### config.mk
export PLATFORM = asap7
export DESIGN_NAME = sar_seq
export DESIGN_NICKNAME = d
export VERILOG_FILES = /design/src/rtl/sar_seq_pkg.sv /design/src/rtl/sar_seq_sync.sv /design/src/rtl/sar_seq.sv
export SDC_FILE = /design/constraint.sdc
export NUM_CORES = 1
export LEC_CHECK = 0
export ABC_CLOCK_PERIOD_IN_PS = 210
export BUFFER_PORTS_ARGS = -buffer_cell BUFx2_ASAP7_75t_R
export CAP_MARGIN = 20
export CORE_ASPECT_RATIO = 1.2
export CORE_MARGIN = 1.2
export CORE_UTILIZATION = 53
export CORNER = BC
export DETAILED_ROUTE_END_ITERATION = 8
export GPL_TIMING_DRIVEN = 0
export PLACE_DENSITY = 0.77
export SLEW_MARGIN = 20
export SYNTH_ARGS = -nofsm -noshare
export SYNTH_HDL_FRONTEND = slang
export SYNTH_HIERARCHICAL = 1
export SYNTH_MINIMUM_KEEP_SIZE = 0
export SYNTH_SLANG_ARGS = --single-unit
### constraint.sdc
# times in ps, capacitances in fF
create_clock -name CLK -period 210 [get_ports CLK]
set_input_delay 10.5 -clock CLK [delete_from_list [all_inputs] [get_ports CLK]]
set_output_delay 10.5 -clock CLK [all_outputs]
set_load 2 [all_outputs]
### src/rtl/sar_seq_pkg.sv
// Shared definitions for the SAR conversion sequencer.
// Holds the FSM state encoding, the default resolution and a helper that
// sizes the saturating wait-timer from its terminal count.
package sar_seq_pkg;

  typedef enum logic [2:0] {
    ST_IDLE,
    ST_SAMPLE,
    ST_CONV,
    ST_LATCH,
    ST_RELEASE,
    ST_DONE
  } state_t;

  localparam int NBIT_DEFAULT = 10;

  // Bits needed to hold 0..max_count inclusive (timer saturates at max_count).
  function automatic int timer_width(input int max_count);
    return $clog2(max_count + 1);
  endfunction

endpackage

### src/rtl/sar_seq_sync.sv
// Reset-to-0 multi-flop synchronizer for one asynchronous comparator output.
// Ports:
//   clk  - destination clock
//   rst  - asynchronous active-high reset, clears every stage
//   d    - asynchronous input
//   q    - synchronized output, STAGES clock edges behind d
module sar_seq_sync #(
  parameter int STAGES = 2
) (
  input  logic clk,
  input  logic rst,
  input  logic d,
  output logic q
);

  logic [STAGES-1:0] chain;

  always_ff @(posedge clk or posedge rst) begin
    if (rst) chain <= '0;
    else     chain <= {chain[STAGES-2:0], d};
  end

  assign q = chain[STAGES-1];

endmodule

### src/rtl/sar_seq.sv
// SAR conversion sequencer for the capacitive-DAC switch controller.
// Drives sampling (CKSB), the comparator clock (CKC) and one-hot bit-latch
// strobes (CF), collects comparator decisions MSB first and publishes the
// finished code on DOUT with a one-cycle DVALID pulse.
// Ports:
//   CLK, RST     - clock, asynchronous active-high reset
//   START        - conversion request, honoured only in IDLE
//   CMP_P, CMP_N - asynchronous comparator outputs (P high = DAC below input)
//   CKSB         - low = sample/track, high = convert/hold
//   CKC          - comparator clock, high = evaluate
//   CF           - one-hot bit-latch strobes
//   DOUT         - last completed code
//   DVALID       - one-cycle pulse when DOUT updates
//   BUSY         - high from SAMPLE through DONE
//   TIMEOUT_ERR  - sticky comparator timeout flag for the current/last conversion
module sar_seq
  import sar_seq_pkg::*;
#(
  parameter int NBIT        = NBIT_DEFAULT,
  parameter int SAMPLE_CYC  = 4,
  parameter int SYNC_STAGES = 2,
  parameter int CMP_TIMEOUT = 16
) (
  input  logic            CLK,
  input  logic            RST,
  input  logic            START,
  input  logic            CMP_P,
  input  logic            CMP_N,
  output logic            CKSB,
  output logic            CKC,
  output logic [NBIT-1:0] CF,
  output logic [NBIT-1:0] DOUT,
  output logic            DVALID,
  output logic            BUSY,
  output logic            TIMEOUT_ERR
);

  localparam int TW = timer_width(CMP_TIMEOUT);
  localparam int SW = $clog2(SAMPLE_CYC + 1);
  localparam int IW = (NBIT > 1) ? $clog2(NBIT) : 1;

  logic cp, cn;

  sar_seq_sync #(.STAGES(SYNC_STAGES)) u_sync_p (
    .clk(CLK), .rst(RST), .d(CMP_P), .q(cp)
  );

  sar_seq_sync #(.STAGES(SYNC_STAGES)) u_sync_n (
    .clk(CLK), .rst(RST), .d(CMP_N), .q(cn)
  );

  state_t          state, state_n;
  logic [IW-1:0]   bit_idx, bit_n;
  logic [SW-1:0]   sample_cnt, sample_n;
  logic [TW-1:0]   wait_cnt, wait_n;
  logic [NBIT-1:0] shadow, shadow_n;
  logic [NBIT-1:0] dout_n, cf_n;
  logic            terr_n, cksb_n, ckc_n, busy_n, dvalid_n;

  // Exactly one of cp/cn high is a decision; both high is an invalid
  // comparator state and is treated the same as no answer yet.
  logic ready, quiet, wait_last, sample_last;
  assign ready       = cp ^ cn;
  assign quiet       = ~cp & ~cn;
  assign wait_last   = (wait_cnt == TW'(CMP_TIMEOUT - 1));
  assign sample_last = (sample_cnt == SW'(SAMPLE_CYC - 1));

  // NOTE: every outputs is decoded from the *next* state and registered, so
  // CF/CKC change only on clock edges and can never glitch; every variable
  // gets a default at the top of always_comb so no latch is inferred.
  always_comb begin
    state_n  = state;
    bit_n    = bit_idx;
    sample_n = sample_cnt;
    wait_n   = (wait_cnt == TW'(CMP_TIMEOUT)) ? wait_cnt : wait_cnt + TW'(1);
    shadow_n = shadow;
    dout_n   = DOUT;
    terr_n   = TIMEOUT_ERR;

    unique case (state)
      ST_IDLE: begin
        if (START) begin
          state_n  = ST_SAMPLE;
          sample_n = '0;
          bit_n    = IW'(NBIT - 1);
          shadow_n = '0;
          terr_n   = 1'b0;
        end
      end
      ST_SAMPLE: begin
        sample_n = sample_cnt + SW'(1);
        if (sample_last) begin
          state_n = ST_CONV;
          wait_n  = '0;
        end
      end
      ST_CONV: begin
        if (ready) begin
          shadow_n[bit_idx] = cp;
          state_n           = ST_LATCH;
        end else if (wait_last) begin
          shadow_n[bit_idx] = 1'b0;
          terr_n            = 1'b1;
          state_n           = ST_LATCH;
        end
      end
      ST_LATCH: begin
        state_n = ST_RELEASE;
        wait_n  = '0;
      end
      ST_RELEASE: begin
        if (quiet || wait_last) begin
          if (!quiet) terr_n = 1'b1;
          if (bit_idx != '0) begin
            bit_n   = bit_idx - IW'(1);
            state_n = ST_CONV;
            wait_n  = '0;
          end else begin
            state_n = ST_DONE;
            dout_n  = shadow;
          end
        end
      end
      ST_DONE:  state_n = ST_IDLE;
      default:  state_n = ST_IDLE;
    endcase

    cksb_n   = !(state_n == ST_IDLE || state_n == ST_SAMPLE);
    ckc_n    = (state_n == ST_CONV) || (state_n == ST_LATCH);
    cf_n     = (state_n == ST_LATCH) ? (NBIT'(1) << bit_n) : '0;
    busy_n   = (state_n != ST_IDLE);
    dvalid_n = (state_n == ST_DONE);
  end

  // NOTE: state registers use non-blocking assignments so every flop samples
  // the pre-edge values regardless of evaluation order.
  always_ff @(posedge CLK or posedge RST) begin
    if (RST) begin
      state       <= ST_IDLE;
      bit_idx     <= '0;
      sample_cnt  <= '0;
      wait_cnt    <= '0;
      shadow      <= '0;
      CKSB        <= 1'b0;
      CKC         <= 1'b0;
      CF          <= '0;
      DOUT        <= '0;
      DVALID      <= 1'b0;
      BUSY        <= 1'b0;
      TIMEOUT_ERR <= 1'b0;
    end else begin
      state       <= state_n;
      bit_idx     <= bit_n;
      sample_cnt  <= sample_n;
      wait_cnt    <= wait_n;
      shadow      <= shadow_n;
      CKSB        <= cksb_n;
      CKC         <= ckc_n;
      CF          <= cf_n;
      DOUT        <= dout_n;
      DVALID      <= dvalid_n;
      BUSY        <= busy_n;
      TIMEOUT_ERR <= terr_n;
    end
  end

endmodule

=== Word-level counts from Yosys, hierarchy flattened ===
Index checks and enable logic that the tools add are counted.
W data, S select, Z words.

* $add $sub $neg: 3
* Magnitude comparators: 2
* Equality and inequality tests: 17
* Shift operators: 1
* Mux-type cells: 32
* Bitwise logic cells: 7
* Reductions and logical operators: 16

{| class="wikitable"
|+ Operators with widths
! cell !! number
|-
| $mux W10 || 4
|-
| $mux W3 || 7
|-
| $mux W5 || 4
|-
| $pmux W10 S2 || 1
|-
| $eq A3 B2 Y1 const B || 5
|-
| $pmux W3 S5 || 1
|-
| $pmux W5 S3 || 1
|-
| $mux W4 || 3
|-
| $and A10 B10 Y10 || 1
|-
| $bwmux W10 || 1
|-
| $ne A2 B2 Y1 const B || 5
|-
| $not A10 Y10 || 1
|-
| $shl A1 B4 Y10 const A || 1
|-
| $pmux W4 S2 || 1
|-
| $eq A3 B1 Y1 const B || 2
|-
| $eq A3 B3 Y1 const B || 2
|-
| $logic_not A3 Y1 || 2
|-
| $mux W1 || 6
|-
| $pmux W3 S2 || 1
|-
| $reduce_and A3 Y1 || 2
|-
| $reduce_and A6 Y1 || 1
|-
| $reduce_bool A3 Y1 || 2
|-
| $add A5 B1 Y5 const B || 1
|-
| $eq A5 B4 Y1 const B || 1
|-
| 17 further kinds || 22
|}

* Bits in registers: 54
* Input port bits: 5
* Output and inout port bits: 25
* Word-level logic and storage cells: 92

=== Depth between registers and ports, before layout ===
Gate-level depths: netlist of the first run.

* Word-level depth: 9
* Depth in mapped cells: 8
* Mapped depth without buffers: 7

=== Modules after synthesis ===
Netlist of the first run, hierarchy kept.

{| class="wikitable"
|+ Modules (own cells, without submodules)
! module !! times used !! cells each !! area an instance (µm²)
|-
| sar_seq || 1 || 262 || 37.194
|-
| sar_seq_sync || 2 || 6 || 1.021
|}

=== Worst setup path before layout of the first run ===
No wires, ideal clock.

* Path type: register -> register
* Start point: register wait_cnt[1]
* End point: register CF[8]
* Library setup time: 15.0 ps
* Data arrival time: 204.3 ps
* Required time: 195.0 ps
* Setup slack: -9.2 ps
* Stages on the path, launching flop included: 6
* Path buffers: 0
* Period minus slack after synthesis: 219.2 ps
* Path through: DFFASRHQNx1 OR4x2 OA21x2 OR5x1 NAND2x2 AND5x2

* Longest elaborated chain between the ends: 6
* Elaborated cells between the ends (all ways): 11
* Classes of those cells: 2 x eq/ne; 1 x shift; 7 x mux; 1 x reduce/logical

{| class="wikitable"
|+ RTL lines
! item !! RTL line !! text
|-
| start: declaration || sar_seq.sv:55 || <nowiki>logic [TW-1:0] wait_cnt, wait_n;</nowiki>
|-
| start signal: assignment || sar_seq.sv:155 || <nowiki>wait_cnt <= wait_n;</nowiki>
|-
| $eq A5 B4 Y1 (*) || sar_seq.sv:65 || <nowiki>assign wait_last = (wait_cnt == TW'(CMP_TIMEOUT - 1));</nowiki>
|-
| $mux W3 or $logic_or A1 B1 Y1 (tied branches) || sar_seq.sv:101, sar_seq.sv:112 ||
|-
| $mux W3 (tied with other cells) || sar_seq.sv:98 || <nowiki>if (ready) begin</nowiki>
|-
| $pmux W3 S5 or $pmux W4 S2 (tied branches) || sar_seq.sv:80 || <nowiki>unique case (state)</nowiki>
|-
| $eq A3 B2 Y1 or $shl A1 B4 Y10 (tied branches) || sar_seq.sv:130 || <nowiki>cf_n = (state_n == ST_LATCH) ? (NBIT'(1) << bit_n) : '0;</nowiki>
|-
| $mux W10 (*) || sar_seq.sv:130 ||
|-
| named net cf_n[8] || sar_seq.sv:57 || <nowiki>logic [NBIT-1:0] dout_n, cf_n;</nowiki>
|-
| end signal: assignment || sar_seq.sv:159 || <nowiki>CF <= cf_n;</nowiki>
|-
| end: declaration || sar_seq.sv:31 || <nowiki>output logic [NBIT-1:0] CF,</nowiki>
|}

The timed path passes the listed nets; every way through them passes the cells marked *.
A chain may end at the register's enable or synchronous reset.

=== Final worst setup path of the first run ===
* Start point: register wait_cnt[2]
* End point: register CF[1]

* Longest elaborated chain between the ends: 6
* Elaborated cells between the ends (all ways): 11
* Classes of those cells: 2 x eq/ne; 1 x shift; 7 x mux; 1 x reduce/logical

{| class="wikitable"
|+ RTL lines
! item !! RTL line !! text
|-
| $eq A5 B4 Y1 || sar_seq.sv:65 ||
|-
| $logic_or A1 B1 Y1 || sar_seq.sv:112 || <nowiki>if (quiet || wait_last) begin</nowiki>
|-
| $mux W4 || sar_seq.sv:112 ||
|-
| $pmux W4 S2 || sar_seq.sv:80 ||
|-
| named net bit_n[0] || sar_seq.sv:53 || <nowiki>logic [IW-1:0] bit_idx, bit_n;</nowiki>
|-
| $shl A1 B4 Y10 || sar_seq.sv:130 ||
|-
| $mux W10 || sar_seq.sv:130 ||
|-
| named net cf_n[1] || sar_seq.sv:57 ||
|}

The timed path passes the listed nets, and every way through them passes these cells.

==> flow_metrics.env, run 1 <==
export IMPL_setup_viol=3
export IMPL_critPathLaunch="wait_cnt[2]"
export IMPL_hold_violations=0
export IMPL_layout_drive_gt1_share_pct=35.7
export IMPL_vias_per_cell=5.87
export IMPL_ir_worst_vdd_mv=6.65
export IMPL_grt_max_degree=50
export IMPL_worstPathMaxFanout=5
export IMPL_clkLatencyLatePin_ps=42
export IMPL_drv_slew=0
export IMPL_synth_largest_area_cell="DFFASRHQNx1"
export IMPL_cts_buffers=5
export IMPL_rsz0062_at_grt="yes"
export IMPL_io_pins=30
export IMPL_final_util_pct=69.0
export IMPL_synthDistinctLibCells=33
export IMPL_clk_pin_slew_ps=33
export IMPL_cp_required_ps=242
export IMPL_cp_end_kind="register"
export IMPL_synth_area_per_cell_um2=0.143
export IMPL_portBuffers=29
export IMPL_grt_ovfl_total=0
export IMPL_cts_tree="built"
export IMPL_start_util_pct=55.0
export IMPL_ant_nets=0
export IMPL_fin_nets=394
export IMPL_fillers=373
export IMPL_cts_buffer_depth=2
export IMPL_grt_use_total_pct=7.13
export IMPL_finClkSkew_ps=4.51
export IMPL_drt_iter0_markers=59
export IMPL_htree_levels=2
export IMPL_wl_um=659
export IMPL_yosysWarningCount=34
export IMPL_drc=0
export IMPL_num_vias=2683
export IMPL_drv_cap=0
export IMPL_area_growth_pct=25.5
export IMPL_slew_headroom_pct=45.6
export IMPL_worst_slew_pin_slew_ps=174
export IMPL_place_congestion=0.501
export IMPL_synth_ff_type="DFFASRHQNx1"
export IMPL_synthArstFlopShare_pct=100
export IMPL_m2_length_um=221
export IMPL_synth_area_um2=39.2
export IMPL_hpwlAfterDp_um=485
export IMPL_wl_m4_um=43
export IMPL_yosysTopAreaCellShare_pct=51.2
export IMPL_start_kind="register"
export IMPL_wl_per_cell_um=1.44
export IMPL_clock_root_buffer="BUFx2"
export IMPL_worst_ep_arrival_time_ps=244
export IMPL_max_freq_mhz=4720
export IMPL_layout_setup_ws_ps=-2.06
export IMPL_clock_sinks=53
export IMPL_route_m3_wl_um=379
export IMPL_die_y_um=11.8
export IMPL_detail_route_first_pass_iterations=3
export IMPL_grt_pass1_vias=2623
export IMPL_finalPower_mw=1.21
export IMPL_row_count=34
export IMPL_critPathKind="reg -> reg"
export IMPL_grt_first_pass_wirelength_um=1140
export IMPL_multi_input_area_um2=15.7
export IMPL_diodes=0
export IMPL_violations="negative setup slack"
export IMPL_status="finished, violations left"
export IMPL_fin_crit_ps=212
export IMPL_core_um2=71.4
export IMPL_fin_crit_sh_pct=101
export IMPL_ff_latch_area_um2=20.1
export IMPL_hp_class="in -> async"
export IMPL_reg2reg_from="wait_cnt[2]"
export IMPL_p_leak_nw=26.3
export IMPL_yosysSeqAreaShare_pct=51.2
export IMPL_power_density_nw_per_um2=24600
export IMPL_yosys_register_bits=53
export IMPL_synth_top_cells_by_area="DFFASRHQNx1, OA21x2, INVx1"
export IMPL_synthCells=274
export IMPL_fp_dieW_um=10.3
export IMPL_die_area_um2=121
per-stage QoR:
| step | setup TNS [ps] | instance area (µm²) | hold slack (ps) | instances | setup WS [ps] |
|---|---|---|---|---|---|
| finish | -4.60 | 49.2 | 2.77 | 457 | -2.06 |
| global route | -17.5 | 49.2 | 1.04 | 457 | -5.37 |
| CTS | -28.6 | 48.3 | 1.83 | 451 | -7.70 |
| detailed placement | -91.5 | 45.6 | 11.6 | 421 | -13.2 |
| global placement | -63.1 | 45.6 | 11.6 | 421 | -11.4 |
| floorplan | -6.91 | 41.5 | -3.83 | 324 | -3.73 |
worst paths after layout:
kind / end / cells past startpoint / slack [ps]
min in group CLK: u_sync_p/chain[0] / 5 / 11
hold reg to reg: u_sync_n/chain[1] / 1 / 33
setup / recovery: CF[1] / 7 / -2
hold / removal: u_sync_n/chain[1] / 5 / 3
setup reg to reg: CF[1] / 7 / -2
max in group asynchronous: shadow[0] / 4 / 145
cell families after synthesis:
group | Yosys count | share of synthesized area [%]
other cells | 3 | 0.334
flops | 53 | 51.2
xor+xnor | 3 | 1.23
compound gates | 63 | 17.1
buf+inv | 67 | 9.10
simple gates | 85 | 21.0
cells in the mapped netlist, drive strengths merged, types with 6 or more instances:
master     number
AND2           14
OA21           22
DFFASRHQN      53
AO32           12
AO21           14
INV            57
NAND2          25
BUF            10
OR4             6
OR3             6
AND3           17
OAI21           8
sequential cells by signal, summed over array words and instances, names as in the netlist:
register / flops
BUSY: 1
CKSB: 1
u_sync_p/chain: 2
bit_idx: 4
u_sync_n/chain: 2
CF: 10
TIMEOUT_ERR: 1
DOUT: 10
shadow: 10
DVALID: 1
state: 3
sample_cnt: 3
wait_cnt: 5
layer usage:
| layer | up-vias | global-route usage [%] | share of wire, % |
|---|---|---|---|
| M3 | 97 | 17.0 | 58 |
| M7 | - | 0 | 0 |
| M5 | 0 | 1.59 | 2.1 |
| M6 | 0 | 0 | 0 |
| M2 | 1490 | 13.5 | 34 |
| M4 | 21 | 2.10 | 6.5 |
| M1 | 1075 | - | - |
timing repair:
item | in CTS | in global routing
setup endpoints to repair | 26 | 25
pin swaps | 6 | 6
setup buffers | 11 | 6
hold buffers | 12 | 0
endpoints found under the hold margin | 6 | 0
resized for setup | 6 | 9
report_power, final:
group	switching (mW)	total, mW	leakage [nW]	internal [mW]
combinational	0.328	0.654	20.3	0.326
sequential	0.0391	0.384	5.60	0.345
clock	0.115	0.173	0.435	0.0575
worst max-delay path, cell delays in order, from the launching register on:
cell         delay [ps]
DFFASRHQNx1          51
OR4x2                39
OA21x2               22
OR4x1                28
AND3x4               22
INVx4                 8
BUFx6f               12
AND3x1               16
layout by cell type (no fill, tap or decap), types with 8 or more instances in the layout:
cell type / synthesis / routed
BUFx6f: 1 / 8
AND3x1: 16 / 16
INVx1: 49 / 48
NAND2x1: 23 / 22
DFFASRHQNx1: 53 / 53
AO21x1: 14 / 14
TIEHIx1: 3 / 53
OA21x2: 22 / 22
BUFx2: 7 / 48
OAI21x1: 8 / 8
BUFx3: 2 / 17
AND2x2: 14 / 13
AO32x1: 12 / 12
layout make-up:
cell class,count,share of cell area [%]
clock inverter,1,0.178
buffer,10,2.31
tap,68,4.03
clock buffer,6,1.10
tie,53,4.71
sequential,53,40.8
multi-input combinational,151,31.8
timing repair buffer,58,9.45
inverter,57,5.60
(Power assumes the default switching activity.)
==> run 2, diff against run 1 <==
Settings changed: ABC_AREA set to 1, CORE_UTILIZATION 53 to 54, PLACE_DENSITY 0.77 to 0.78.
==> flow_metrics.env, run 2 <==
export IMPL_status="finished clean"
export IMPL_drt_iter0_markers=43
export IMPL_start_util_pct=56.8
export IMPL_yosysWarningCount=34
export IMPL_yosysMostFrequentCell="INVx1"
export IMPL_yosysTopAreaCellShare_pct=46.2
export IMPL_finClkSkew_ps=6.74
export IMPL_p_leak_nw=26.0
export IMPL_start_kind="register"
export IMPL_layout_drive_gt1_share_pct=26.5
export IMPL_max_freq_mhz=4900
export IMPL_row_count=35
export IMPL_yosysSeqAreaShare_pct=46.2
export IMPL_worst_ep_arrival_time_ps=235
export IMPL_fp_dieW_um=10.6
export IMPL_fin_setup_tns_ps=0
export IMPL_portBuffers=29
export IMPL_synthArstFlopShare_pct=100
export IMPL_worstPathMaxFanout=4
export IMPL_ant_nets=0
export IMPL_hold_end="TIMEOUT_ERR"
export IMPL_critPathLaunch="wait_cnt[1]"
export IMPL_reg2reg_to="CF[2]"
export IMPL_io_pins=30
export IMPL_worst_path_buf_inv=2
export IMPL_clock_sinks=53
export IMPL_reg2reg_from="wait_cnt[1]"
export IMPL_synth_area_um2=43.5
export IMPL_cp_end_kind="register"
export IMPL_place_congestion=0.525
export IMPL_power_density_nw_per_um2=21400
export IMPL_fin_crit_sh_pct=97.2
export IMPL_htree_levels=2
export IMPL_hpwlAfterDp_um=525
export IMPL_grt_first_pass_wirelength_um=1180
export IMPL_wl_um=678
export IMPL_die_area_um2=130
export IMPL_synthCells=323
export IMPL_synthTopCellsByCount="INVx1, DFFASRHQNx1, NOR2x1, NAND2x1, AO21x1"
export IMPL_drv_cap=0
export IMPL_fillers=394
export IMPL_cp_required_ps=241
export IMPL_hold_violations=0
export IMPL_critical_path_cell_chain="BUFx3, NOR2x2, NAND2x2, OAI21x1, BUFx6f, NAND3x1, OAI21x1, NAND3x1, NOR2x1"
export IMPL_synth_largest_area_cell="DFFASRHQNx1"
export IMPL_fin_nets=435
export IMPL_die_y_um=12.2
export IMPL_area_growth_pct=20.1
export IMPL_critPathMaxStageDelay_ps=49
export IMPL_finalPower_mw=1.12
export IMPL_synth_area_per_cell_um2=0.135
export IMPL_core_um2=76.5
export IMPL_setup_viol=0
export IMPL_yosys_register_bits=53
export IMPL_diodes=0
export IMPL_detail_route_first_pass_iterations=3
export IMPL_final_common_cell="INVx1"
export IMPL_synth_ff_type="DFFASRHQNx1"
export IMPL_cts_tree="built"
export IMPL_slew_headroom_pct=51.1
export IMPL_synthDistinctLibCells=31
export IMPL_cp_top_family="simple AND/OR/NAND/NOR gates"
export IMPL_grt_max_degree=50
export IMPL_wl_per_cell_um=1.35
export IMPL_synth_top_cells_by_area="DFFASRHQNx1, INVx1, NOR2x1"
export IMPL_critPathKind="reg -> reg"
export IMPL_rr_worst_depth=9
export IMPL_cts_buffer_depth=2
export IMPL_place_area_um2=49.8
export IMPL_drc=0
export IMPL_stdcell_area_um2=52.2
export IMPL_vias_per_cell=5.52
export IMPL_reg_top3="CF (10), DOUT (10), shadow (10)"
export IMPL_dp_worst_setup_slack_ps=5.08
export IMPL_fin_crit_ps=204
export IMPL_worst_r2r_setup_slack_ps=6
export IMPL_worst_slew_pin_slew_ps=156
export IMPL_hold_depth=4
export IMPL_crit_slowest_cell="DFFASRHQNx1"
export IMPL_final_cell_mix="INVx1, DFFASRHQNx1, TIEHIx1, BUFx2, NOR2x1"
export IMPL_hp_class="in -> reg"
export IMPL_grt_use_total_pct=6.88
export IMPL_grt_pass1_vias=2786
export IMPL_drv_slew=0
export IMPL_cts_buffers=5
export IMPL_clk_pin_slew_ps=40
export IMPL_min_delay_start="START"
export IMPL_layout_setup_ws_ps=5.81
export IMPL_clkLatencyLatePin_ps=46
export IMPL_num_vias=2767
export IMPL_ir_worst_vdd_mv=5.86
export IMPL_grt_ovfl_total=0
export IMPL_clock_root_buffer="BUFx2"
run 2: changes by cell type in the layout (fill, tap and decap cells not counted), sizes merged, moves of 5 or more:
cell,delta
OA21,-18
AOI21,+6
AO21,+12
NAND2,+17
NOR2,+35
OR3,-5
AO32,-12
OAI21,+13
INV,+24
NAND3,+6
AND2,-5
BUF,-13
run 2: stage by stage:
| step | util, % | hold slack (ps) | cells |
|---|---|---|---|
| 3_3_place_gp | 65.1 | 11.6 | 472 |
| 6_report | 68.2 | 0.347 | 501 |
| 5_1_grt | 68.2 | 0.317 | 501 |
| 2_1_floorplan | - | -3.83 | 373 |
| 4_1_cts | 67.8 | 1.72 | 498 |
| 3_5_place_dp | 65.1 | 11.6 | 472 |
run 2: area by class of cell:
class                           count  area (µm²)  share of cell area (%)
Buffer                              6       0.700                    1.34
Clock buffer                        5       0.365                   0.698
Clock inverter                      3       0.306                   0.586
Inverter                           79        3.75                    7.17
Multi-Input combinational cell    182        18.9                    36.1
Sequential cell                    53        20.1                    38.5
Tap cell                           70        2.04                    3.91
Tie cell                           53        2.32                    4.44
Timing Repair Buffer               50        3.81                    7.28
run 2: worst reg2reg max path: cells and delay by family (launching register included):
family                 cells  stage delay [ps]
and+or+nand+nor            5               63
DFF                        1               49
AOI/OAI and AO/OA          2               41
buffers and inverters      2               37
run 2: routing by layer:
metal	vias to the layer above	wire (µm)	global-route usage, %
M1	1137	-	-
M7	-	0	0
M5	0	15	1.53
M4	17	43	2.07
M2	1522	240	13.4
M6	0	0	0
M3	91	379	16.1
run 2: power by group:
part | internal [mW] | switching, mW | leakage [nW]
registers | 0.333 | 0.0562 | 5.56
clock network | 0.0471 | 0.136 | 0.462
logic | 0.223 | 0.322 | 20.0
run 2: timing repair:
item / in CTS / in global routing
pin swaps: 0 / 3
endpoints found under the setup margin: 12 / 19
hold endpoints to repair: 7 / 0
hold buffers: 14 / 0
setup buffers: 4 / 3
gates resized for setup: 0 / 1
run 2: kinds of logic after synthesis:
family / after synthesis / share of synthesized area [%]
simple gates: 122 / 29.0
xor+xnor: 1 / 0.369
flops: 53 / 46.2
buf+inv: 85 / 10.1
compound gates: 59 / 14.0
other cells: 3 / 0.302
run 2: worst max-delay path by stage:
stage | endpoint | slack [ps] | cells past startpoint
6_report | CF[2] | 6 | 9
5_1_grt | CF[8] | -0.3 | 10
4_1_cts | DOUT[3] | 2 | 9
3_5_place_dp | DOUT[3] | 5 | 8
3_3_place_gp | DOUT[3] | 7 | 8
2_1_floorplan | DOUT[1] | 18 | 9
